$ cat config.mk
export PLATFORM = asap7
export DESIGN_NAME = regfile_write_arbiter
export DESIGN_NICKNAME = d
export VERILOG_FILES = /design/src/rtl/regfile_write_arbiter.sv
export SDC_FILE = /design/constraint.sdc
export NUM_CORES = 1
export LEC_CHECK = 0
export ABC_CLOCK_PERIOD_IN_PS = 378
export BUFFER_PORTS_ARGS = -buffer_cell BUFx4_ASAP7_75t_R
export CAP_MARGIN = 20
export CORE_MARGIN = 2.5
export CORE_UTILIZATION = 53
export CORNER = TC
export DETAILED_ROUTE_END_ITERATION = 10
export PLACE_DENSITY_LB_ADDON = 0.08
export SETUP_SLACK_MARGIN = 20.0
export SYNTH_ARGS = -nofsm -noshare
export SYNTH_HDL_FRONTEND = slang
export SYNTH_SLANG_ARGS = --single-unit
$ cat constraint.sdc
# times in ps, capacitances in fF
create_clock -name clk -period 378 [get_ports clk]
set_clock_uncertainty 15 [all_clocks]
set_input_delay 18.9 -clock clk [delete_from_list [all_inputs] [get_ports clk]]
set_output_delay 18.9 -clock clk [all_outputs]
set_load 1 [all_outputs]
$ cat src/rtl/regfile_write_arbiter.sv
// Shared write-port controller for the 32x32 register file, with a pending-write scoreboard.
// Optional RFARB_RR_EN selects round-robin arbitration; undefined gives fixed priority (lowest index).
`timescale 1ns/1ps
module regfile_write_arbiter #(
  parameter int NREQ = 3
) (
  input  logic               clk,
  input  logic               resetn,
  input  logic [NREQ-1:0]    req_valid,
  input  logic [5*NREQ-1:0]  req_rd,
  input  logic [32*NREQ-1:0] req_data,
  output logic [NREQ-1:0]    req_ready,
  output logic [4:0]         rf_a3,
  output logic [31:0]        rf_wd3,
  output logic               rf_we,
  input  logic               rsv_valid,
  input  logic [4:0]         rsv_rd,
  input  logic [4:0]         q_rs1,
  input  logic [4:0]         q_rs2,
  output logic               q_busy1,
  output logic               q_busy2
);
  localparam int PW = (NREQ > 1) ? $clog2(NREQ) : 1;

  typedef enum logic {ST_ARB = 1'b0, ST_WR = 1'b1} state_t;

  state_t         r_state;
  state_t         w_state_next;
  logic [4:0]     r_a3;
  logic [31:0]    r_wd3;
  logic [31:0]    r_busy;
  logic [31:0]    w_busy_next;
  logic           w_found;
  logic [PW-1:0]  w_grant_idx;
  logic [4:0]     w_sel_rd;
  logic [31:0]    w_sel_data;

`ifdef RFARB_RR_EN
  // r_ptr holds the last granted index; the search starts just after it.
  logic [PW-1:0] r_ptr;

  always_comb begin
    w_found     = 1'b0;
    w_grant_idx = '0;
    for (int k = 1; k <= NREQ; k++) begin
      if (!w_found && req_valid[(int'(r_ptr) + k) % NREQ]) begin
        w_found     = 1'b1;
        w_grant_idx = PW'((int'(r_ptr) + k) % NREQ);
      end
    end
  end

  always_ff @(posedge clk or posedge resetn) begin
    if (resetn) begin
      r_ptr <= PW'(NREQ - 1);
    end else if (r_state == ST_ARB && w_found) begin
      r_ptr <= w_grant_idx;
    end
  end
`else
  always_comb begin
    w_found     = |req_valid;
    w_grant_idx = '0;
    for (int k = NREQ - 1; k >= 0; k--) begin
      if (req_valid[k]) begin
        w_grant_idx = PW'(k);
      end
    end
  end
`endif

  assign w_sel_rd   = req_rd[int'(w_grant_idx) * 5 +: 5];
  assign w_sel_data = req_data[int'(w_grant_idx) * 32 +: 32];

  always_ff @(posedge clk or posedge resetn) begin
    if (resetn) begin
      r_state <= ST_ARB;
      r_a3    <= '0;
      r_wd3   <= '0;
    end else begin
      r_state <= w_state_next;
      if (r_state == ST_ARB && w_found) begin
        r_a3  <= w_sel_rd;
        r_wd3 <= w_sel_data;
      end
    end
  end

  // WR always returns to ARB, so WE3 can never be high on consecutive cycles.
  always_comb begin
    w_state_next = r_state;
    req_ready    = '0;
    rf_we        = 1'b0;
    case (r_state)
      ST_ARB: begin
        if (w_found && !resetn) begin
          req_ready    = NREQ'(1) << w_grant_idx;
          w_state_next = ST_WR;
        end
      end
      ST_WR: begin
        rf_we        = (r_a3 != 5'd0);
        w_state_next = ST_ARB;
      end
      default: w_state_next = ST_ARB;
    endcase
  end

  assign rf_a3  = r_a3;
  assign rf_wd3 = r_wd3;

  // Set is applied after clear so a newer producer reserving the same register wins.
  always_comb begin
    w_busy_next = r_busy;
    if (r_state == ST_WR) begin
      w_busy_next[r_a3] = 1'b0;
    end
    if (rsv_valid) begin
      w_busy_next[rsv_rd] = 1'b1;
    end
    w_busy_next[0] = 1'b0;
  end

  always_ff @(posedge clk or posedge resetn) begin
    if (resetn) begin
      r_busy <= '0;
    end else begin
      r_busy <= w_busy_next;
    end
  end

  assign q_busy1 = r_busy[q_rs1];
  assign q_busy2 = r_busy[q_rs2];
endmodule

Yosys cells after proc, flatten, opt, wreduce, memory -nomap -nowiden:

Cells that the tools add are included.

* output and inout port bits: 43
* register bits after elaboration: 69

* shift operators: 3
* reduce and logical (&&, ||, !) cells: 7
* $mul: 1
* magnitude comparators: 6
* multiplexer cells: 18
* bitwise operators: 4

Operators with widths (count)
* 96-bit by 8-bit variable part select with 32-bit output: 1
* 32-bit two-way mux: 2
* 32-bit AND: 1
* 32-bit inverter: 1
* 32-bit OR: 1
* 5-bit by 6-bit less-than comparator with 1-bit output, second input constant: 4
* 15-bit by 6-bit variable part select with 5-bit output: 1
* 1-bit binary-select mux with 5-bit select: 2
* 1-bit demux with 5-bit select: 2
* 5-bit by 1-bit greater-or-equal comparator with 1-bit output, second input constant: 2
* 1-bit two-way mux: 6
* 2-bit two-way mux: 3
* 3-bit two-way mux: 2
* 2-bit by 3-bit multiplier with 5-bit output, second input constant: 1
* 5-bit nonzero test: 1
* 1-bit logical AND: 4
* 3-bit OR reduction: 1
* 1-bit by 2-bit << shifter with 3-bit output, first input constant: 1
* 1-bit one-hot mux with 2 select lines: 1
* 1-bit logical NOT: 1
* 1-bit inverter: 1

Longest topological paths before layout:

Gate-level depths: netlist of run 1.

* depth in word-level cells: 9
* mapped depth: 7
* mapped depth without buffers: 5

Least setup slack after synthesis of run 1:

OpenSTA, ideal clock, no wires.

* path type: input -> output
* from: in resetn
* to: out req_ready[2]
* data arrival time: 298.3 ps
* cell stages on the path: 2
* buffers on the path: 0
* setup slack: 45.8 ps
* cells stage by stage: INVx1 > AND3x1

* cells in the longest elaborated chain, start to end: 4

Ends and longest elaborated chain
* from (decl): line 8 `input logic resetn,`
* 1-bit logical NOT (no line)
* 1-bit logical AND: line 96 `if (w_found && !resetn) begin`
* 3-bit two-way mux: line 96
* 3-bit two-way mux: line 94 `case (r_state)`
* to (decl): line 12 `output logic [NREQ-1:0] req_ready,`

Every way passes these cells.

Final worst setup path of run 1:

* from: reg r_busy[20]
* to: out q_busy2

* cells in the longest elaborated chain, start to end: 2

Ends and longest elaborated chain
* from (decl): line 31 `logic [31:0] r_busy;`
* from (signal assigned): line 128 `r_busy <= w_busy_next;`
* 1-bit binary-select mux with 5-bit select: line 133 `assign q_busy2 = r_busy[q_rs2];`
* 1-bit two-way mux (not written as such): line 133
* to (decl): line 21 `output logic q_busy2`

Every way passes these cells. The select of a mux whose other input is x is not followed.

==> results.yml, run 1 <==
run_status:
  outcome: "completed"
min_path:
  min_to: "rf_wd3[12]$_DFFE_PP0P_"
  min_path_type: "primary input to flop"
  whs_path_depth: 4
  worstHoldStart: "req_data[12]"
layout:
  final_cell_area_um2: 98.7
  diodes: 0
  drive_gt1_share_pct: 38.9
  layout_common_cells: "BUFx4, AO21x1, BUFx2"
  final_core_util_pct: 75.3
  nFillCells: 690
  final_common_cell: "BUFx4"
  syn_to_final_growth_pct: 38.0
  num-nets-final: 1023
detailed_routing:
  ant_nets: 0
  firstDrtPassIters: 4
  wirelength_um: 2140
  drc: 0
  drt_iter0_drc: 210
  num_vias: 6693
  vias_per_cell: 6.84
  wl_per_cell_um: 2.19
setup_path:
  critPathCaptureType: "output port"
  cp.required_ps: 344
  rrSetupSlack_ps: 111
  start_kind: "flop"
  r2r-end: "r_busy[3]$_DFF_PP0_"
  worst-path-max-fanout: 3
  critical_path_class: "flop to output port"
  r2r_start: "r_state$_DFF_PP0_"
  crit_arrival_ps: 315
  r2r_cells: 5
logic_synthesis:
  synth_cell_types: 29
  netlist_area_um2: 71.5
  syn_inst: 602
  yosys-top-cells-area: "DFFASRHQNx1, AO21x1, AND3x1"
  synth_seq_cells: 69
  synth_area_leader_cell: "DFFASRHQNx1"
  synth.top_cell.area_share_pct: 36.6
  syn-mean-instance-area_um2: 0.119
  yosys_warnings: 1
  yosysSeqAreaShare_pct: 36.6
global_route:
  grt_pass1_wl_um: 3180
  grt_max_degree: 54
  grt_pass1_vias: 6119
  grt_usage_pct: 8.97
  overflow: 0
clock_tree:
  root_buffer: "BUFx4"
  h-tree-depth: 3
  cts_sinks: 69
  cts_buffers: 9
  clk_latency_ps: 64
  clkTransAtPathRegs_ps: 23
  cts_tree: "done"
  clock_path_buffers: 2
placed_design:
  place.gp.congestion: 0.568
  hpwlAfterDp_um: 1670
  dpl_cell_area_um2: 91.7
  port_buffers: 174
  dp_worst_setup_slack_ps: 80.6
floorplanning:
  fp.dieW_um: 16.6
  start_util_pct: 54.6
  std_cell_rows: 42
  ioPinCount: 175
  die_height_um: 16.6
  core-area_um2: 131
  dieArea_um2: 276
sta:
  rsz0062_at_grt: "false"
  relSlewSlack_pct: 47.0
  hold_viol: 0
  finalCritPeriodShare_pct: 92.2
  post-route-min-period_ps: 349
  tightest_slew_ps: 170
  timing.fmax_ghz: 2.87
  setup_tns_ps: 0
  slew_violations: 0
  timing.hold.ws_ps: 3.18
  setup_slack_ps: 29.5
  setup_violations: 0
power_and_ir_drop:
  p_per_area_nw_per_um2: 8280
  p_leak_nw: 75.8
  vdd_drop_max_uv: 3300
flow_run:
  max-cap-violations: 0
cell usage after synthesis:
library cell and number:
AND4x1 1, AND3x1 59, OAI21x1 21, AND2x2 47
BUFx3 9, OA21x2 3, OR3x1 15, NAND2x2 1
AO32x1 1, TIEHIx1 1, DFFASRHQNx1 69, AND4x2 1
AO221x1 1, BUFx6f 3, INVx2 1, OR4x1 4
BUFx12f 1, NAND2x1 25, AO22x1 2, NOR2x1 46
OR2x2 3, INVx1 73, BUFx2 29, AO21x1 150
OR5x1 2, BUFx4f 1, AOI21x1 10, OA211x2 22
AO222x2 1
cell families (layout without fill, tap and decap cells):
logic type,Yosys count,count (layout),synth area share [%]
buffers and inverters,117,342,9.74
and+or+nand+nor,204,204,25.2
other,1,69,0.0611
DFF,69,69,36.6
AOI/OAI and AO/OA,211,211,28.4
state kept, by name (all words and copies together) (netlist names):
register,flops
rf_wd3,32
r_busy,31
rf_a3,5
r_state,1
area by class of cell:
class / instances / area, µm² / area share [%]
clock buffers: 13 / 1.60 / 1.62
flip-flops and latches: 69 / 26.2 / 26.5
multi-input cells: 415 / 38.4 / 38.9
well taps: 84 / 2.45 / 2.48
repair buffers: 253 / 23.7 / 24.0
inverters: 74 / 3.27 / 3.31
clock inverters: 2 / 0.160 / 0.162
tie cells: 69 / 3.02 / 3.06
worst max-delay path by stage:
stage                    startpoint                endpoint  slack, ps
3_3_place_gp           req_valid[1]  rf_wd3[23]$_DFFE_PP0P_         87
5_1_grt        r_busy[20]$_DFF_PP0_                 q_busy2         20
4_1_cts        r_busy[20]$_DFF_PP0_                 q_busy2         30
2_1_floorplan                resetn            req_ready[2]         46
3_5_place_dp           req_valid[1]  rf_wd3[30]$_DFFE_PP0P_         81
6_report       r_busy[20]$_DFF_PP0_                 q_busy2         29
metrics by stage:
stage,total power [mW],std cells
floorplan,0.547,670
global placement,0.639,892
detailed placement,0.646,892
CTS,0.813,956
global route,0.845,979
finish,0.817,979
critical path, stage by stage, from the launching register on:
cell and delay (ps):
DFFASRHQNx1 71, NOR2x1 18, AO21x1 24, AO32x1 30
OR5x1 46, OA211x2 36, BUFx4 27
routing by layer:
metal / global-route usage (%) / vias up / routed length [µm]
M7: 0 / - / 0
M6: 0 / 0 / 0
M5: 4.21 / 2 / 140
M4: 7.39 / 115 / 394
M3: 16.8 / 547 / 992
M2: 16.0 / 3496 / 613
M1: - / 2533 / -
repair_timing:
action / CTS / global route
setup buffers: 0 / 0
setup endpoints to repair: 0 / 0
gates resized for setup: 0 / 0
hold buffers: 49 / 23
endpoints found under the hold margin: 76 / 20
where the power goes:
part           switching, mW  internal (mW)
clock                 0.0768         0.0806
combinational          0.143          0.191
sequential            0.0558          0.270
No activity file was read; power rests on OpenSTA's default activity.
==> run 2: changes to the inputs <==
--- a/config.mk
+++ b/config.mk
@@ -5,13 +5,14 @@
 export SDC_FILE = /design/constraint.sdc
 export NUM_CORES = 1
 export LEC_CHECK = 0
-export ABC_CLOCK_PERIOD_IN_PS = 378
+export ABC_CLOCK_PERIOD_IN_PS = 400
 export BUFFER_PORTS_ARGS = -buffer_cell BUFx4_ASAP7_75t_R
 export CAP_MARGIN = 20
 export CORE_MARGIN = 2.5
-export CORE_UTILIZATION = 53
+export CORE_UTILIZATION = 40
 export CORNER = TC
 export DETAILED_ROUTE_END_ITERATION = 10
+export GPL_ROUTABILITY_DRIVEN = 0
 export PLACE_DENSITY_LB_ADDON = 0.08
 export SETUP_SLACK_MARGIN = 20.0
 export SYNTH_ARGS = -nofsm -noshare
==> constraint.sdc (replaced) <==
# times in ps, capacitances in fF
create_clock -name clk -period 400 [get_ports clk]
set_clock_uncertainty 15 [all_clocks]
set_input_delay 20 -clock clk [delete_from_list [all_inputs] [get_ports clk]]
set_output_delay 20 -clock clk [all_outputs]
set_load 1 [all_outputs]
==> results.yml, run 2 (synthesis gave the netlist of run 1 again) <==
layout:
  num-nets-final: 1003
  multiInputGateArea_um2: 38.4
  regArea_um2: 26.2
  fin_cells: 972
  largest_reg_flops: 32
  drive_gt1_share_pct: 37.6
  final_common_cell: "BUFx4"
  syn_to_final_growth_pct: 36.7
  diodes: 0
  layout_common_cells: "BUFx4, AO21x1, INVx1"
  nFillCells: 972
global_route:
  grt_max_degree: 44
  grt_pass1_wl_um: 3210
  overflow: 0
  grt_pass1_vias: 6110
  grt_usage_pct: 7.47
sta:
  rsz0062_at_grt: "false"
  timing.fmax_ghz: 2.89
  relSlewSlack_pct: 51.5
  finalCritPeriodShare_pct: 86.6
  tightest_slew_ps: 155
  hold_viol: 0
  setup_tns_ps: 0
  setup_violations: 0
  slew_violations: 0
  post-route-min-period_ps: 346
setup_path:
  cp.required_ps: 365
  worst-path-max-fanout: 3
  start_kind: "flop"
  critPathCaptureType: "output port"
  crit_arrival_ps: 311
  critical_path_class: "flop to output port"
clock_tree:
  cts_tree: "done"
  hold_buffers: 24
  post-cts-setup-buffer-count: 0
  cts_buffers: 9
  clkTransAtPathRegs_ps: 21
  cts_sinks: 69
  h-tree-depth: 3
  root_buffer: "BUFx4"
  clk_latency_ps: 63
  cts_resized: 0
  clock_path_buffers: 2
run_status:
  outcome: "completed"
detailed_routing:
  vias_per_cell: 6.45
  drc: 0
  drt_iter0_drc: 124
  wl_per_cell_um: 2.18
  num_vias: 6267
  ant_nets: 0
  wirelength_um: 2120
  firstDrtPassIters: 3
floorplanning:
  ioPinCount: 175
  std_cell_rows: 48
  dieArea_um2: 338
  start_util_pct: 41.6
  core-area_um2: 172
  fp.dieW_um: 18.4
  die_height_um: 18.4
placed_design:
  port_buffers: 174
  hpwlAfterDp_um: 1760
  place_inst: 905
power_and_ir_drop:
  p_leak_nw: 74.7
  vdd_drop_max_uv: 2100
  p_per_area_nw_per_um2: 7960
min_path:
  min_path_type: "primary input to flop"
flow_run:
  max-cap-violations: 0
## run 2: critical path: stages, from the launching register on
cell and delay, ps:
DFFASRHQNx1 69, NOR2x1 18, AO21x1 24, AO32x1 30
OR5x1 45, OA211x2 36, BUFx4 27
## run 2: report_power, final
part	leakage (nW)	switching, mW	internal, mW
Combinational	59.9	0.132	0.178
Clock	2.54	0.0711	0.0879
Sequential	12.3	0.0538	0.255
## run 2: path summary, 6_finish.rpt
path                                 startpoint                endpoint  slack (ps)  cells after the start
setup / recovery           r_busy[20]$_DFF_PP0_                 q_busy2          54                      6
hold / removal                     req_data[77]  rf_wd3[13]$_DFFE_PP0P_           4                      4
setup reg to reg              r_state$_DFF_PP0_     r_busy[3]$_DFF_PP0_         131                      5
hold reg to reg            r_busy[22]$_DFF_PP0_    r_busy[22]$_DFF_PP0_          54                      2
max in group asynchronous                resetn     r_busy[5]$_DFF_PP0_         227                      5
min in group asynchronous                resetn   rf_wd3[5]$_DFFE_PP0P_           8                      4
## run 2: layout make-up
class	count	share of cell area [%]
multi-input cells	415	39.2
inverters	74	3.34
repair buffers	233	22.7
flip-flops and latches	69	26.7
well taps	96	2.86
clock buffers	15	1.92
tie cells	69	3.09
clock inverters	1	0.0894
## run 2: routing by layer
metal	global-route usage, %	share of wire (%)	wire [µm]	vias to the layer above
M7	0	0	0	-
M6	0	0	0	0
M5	3.98	7.7	164	0
M4	6.31	16	331	100
M3	13.8	45	956	388
M2	13.0	31	667	3285
M1	-	-	-	2494
## run 2: metrics by stage
stage,cell area [µm²],utilization [%],setup slack [ps],total power [mW],hold slack [ps]
after floorplan,74.5,-,65.6,0.517,25.0
after global placement,92.1,53.5,117,0.608,47.7
after detailed placement,92.1,53.5,115,0.613,48.8
after CTS,95.8,55.7,51.5,0.777,0.0836
after global routing,97.8,56.8,40.6,0.809,0.0260
final,97.8,56.8,53.7,0.778,3.53
==> run 3: changes to the inputs <==
--- a/config.mk
+++ b/config.mk
@@ -9,7 +9,7 @@
 export BUFFER_PORTS_ARGS = -buffer_cell BUFx4_ASAP7_75t_R
 export CAP_MARGIN = 20
 export CORE_MARGIN = 2.5
-export CORE_UTILIZATION = 40
+export CORE_UTILIZATION = 53
 export CORNER = TC
 export DETAILED_ROUTE_END_ITERATION = 10
 export GPL_ROUTABILITY_DRIVEN = 0
==> results.yml, run 3 (synthesis gave the netlist of run 1 again) <==
run_status:
  outcome: "completed"
clock_tree:
  root_buffer: "BUFx4"
  clkTransAtPathRegs_ps: 24
  cts_tree: "done"
  cts_resized: 0
  cts_buffers: 9
  h-tree-depth: 3
  clk_latency_ps: 63
  clock_path_buffers: 2
  cts_sinks: 69
placed_design:
  port_buffers: 174
  dpl_cell_area_um2: 91.8
  hpwlAfterDp_um: 1660
  dp_worst_setup_slack_ps: 114
setup_path:
  crit_buf_inv: 1
  cp.depth: 6
  critPathCaptureType: "output port"
  r2r_cells: 4
  critPathMaxStageDelay_ps: 72
  critPathTopFamily: "compound AO/OA/AOI/OAI gates"
  crit_path_cell_trace: "NOR2x1 -> AO21x1 -> AO32x1 -> OR5x1 -> OA211x2 -> BUFx4"
  critPathSlowestCell: "DFFASRHQNx1"
  cp.required_ps: 365
  start_kind: "flop"
  worst-path-max-fanout: 3
  crit_arrival_ps: 318
  critical_path_class: "flop to output port"
sta:
  timing.fmax_ghz: 2.83
  relSlewSlack_pct: 53.5
  setup_violations: 0
  setup_tns_ps: 0
  setup_slack_ps: 46.5
  post-route-min-period_ps: 353
  finalCritPeriodShare_pct: 88.4
  slew_violations: 0
  hold_viol: 0
  rsz0062_at_grt: "false"
  tightest_slew_ps: 149
layout:
  num-nets-final: 988
  final_cell_area_um2: 96.1
  syn_to_final_growth_pct: 34.4
  final_core_util_pct: 73.4
  nFillCells: 727
  largest_reg_flops: 32
  drive_gt1_share_pct: 36.5
  layout_common_cells: "BUFx4, AO21x1, INVx1"
  diodes: 0
  final_common_cell: "BUFx4"
global_route:
  grt_usage_pct: 8.52
  grt_pass1_wl_um: 3040
  overflow: 0
  grt_pass1_vias: 6095
  grt_max_degree: 70
flow_run:
  max-cap-violations: 0
detailed_routing:
  wl_m2_um: 612
  ant_nets: 0
  vias_per_cell: 6.76
  wl_m3_um: 899
  wirelength_um: 2000
  wl_per_cell_um: 2.11
  num_vias: 6384
  drt_iter0_drc: 137
  wl_m4_um: 350
  firstDrtPassIters: 5
  highest_layer: "M5"
  drc: 0
power_and_ir_drop:
  p_per_area_nw_per_um2: 7840
  vdd_drop_max_uv: 2910
  p_int_mw: 0.493
  seqPwrFrac_pct: 40.9
  total_power_mw: 0.754
  power.clock.fraction_pct: 18.4
  swShare_pct: 34.7
  power.switching_mw: 0.261
  p_leak_nw: 73.3
  comb_power_share_pct: 40.6
floorplanning:
  ioPinCount: 175
  start_util_pct: 54.6
  core-area_um2: 131
  std_cell_rows: 42
  dieArea_um2: 276
  fp.dieW_um: 16.6
  die_height_um: 16.6
min_path:
  whs_path_depth: 4
  min_path_type: "primary input to flop"
run 3: per-stage QoR:
stage,hold WS [ps],instances
floorplan,25.0,670
global placement,42.0,893
detailed placement,43.5,893
CTS,0.0703,926
global route,0.0172,945
finish,1.45,945
run 3: cell type report:
cell class                 count  area, µm²  share of cell area, %
sequential                    69       26.2                   27.2
clock inverter                 5      0.408                  0.425
multi-input combinational    415       38.4                   39.9
clock buffer                  11       1.27                   1.32
timing repair buffer         218       21.2                   22.1
tie                           69       3.02                   3.14
inverter                      74       3.27                   3.40
tap                           84       2.45                   2.55
run 3: worst paths after layout:
check                                           from                      to  slack (ps)
worst max-delay path            r_busy[20]$_DFF_PP0_                 q_busy2          47
worst min-delay path                    req_data[67]   rf_wd3[3]$_DFFE_PP0P_           1
worst max register to register     r_state$_DFF_PP0_  rf_wd3[29]$_DFFE_PP0P_         127
worst min register to register  r_busy[21]$_DFF_PP0_    r_busy[21]$_DFF_PP0_          55
max in group asynchronous                     resetn    r_busy[24]$_DFF_PP0_         256
min in group asynchronous                     resetn  rf_wd3[15]$_DFFE_PP0P_           7
run 3: power groups by stage:
stage / Clock [mW] / Combinational, mW / Sequential (mW)
floorplan: 0 / 0.215 / 0.302
global placement: 0 / 0.292 / 0.312
detailed placement: 0 / 0.297 / 0.313
CTS: 0.139 / 0.303 / 0.308
global route: 0.145 / 0.322 / 0.312
finish: 0.139 / 0.306 / 0.309
run 3: metal layers:
| layer | vias up | track usage [%] |
|---|---|---|
| M5 | 0 | 4.27 |
| M3 | 464 | 16.1 |
| M1 | 2464 | - |
| M2 | 3354 | 14.8 |
| M4 | 102 | 7.07 |
| M6 | 0 | 0 |
| M7 | - | 0 |
run 3: worst min-delay path, cell delays in order:
cell and delay (ps):
BUFx4 22, AND2x2 19, AO21x1 17, AO21x1 19
run 3: repair_timing:
item,4_1_cts,5_1_grt
hold buffers,17,19
hold endpoints to repair,57,18
setup buffers,0,0
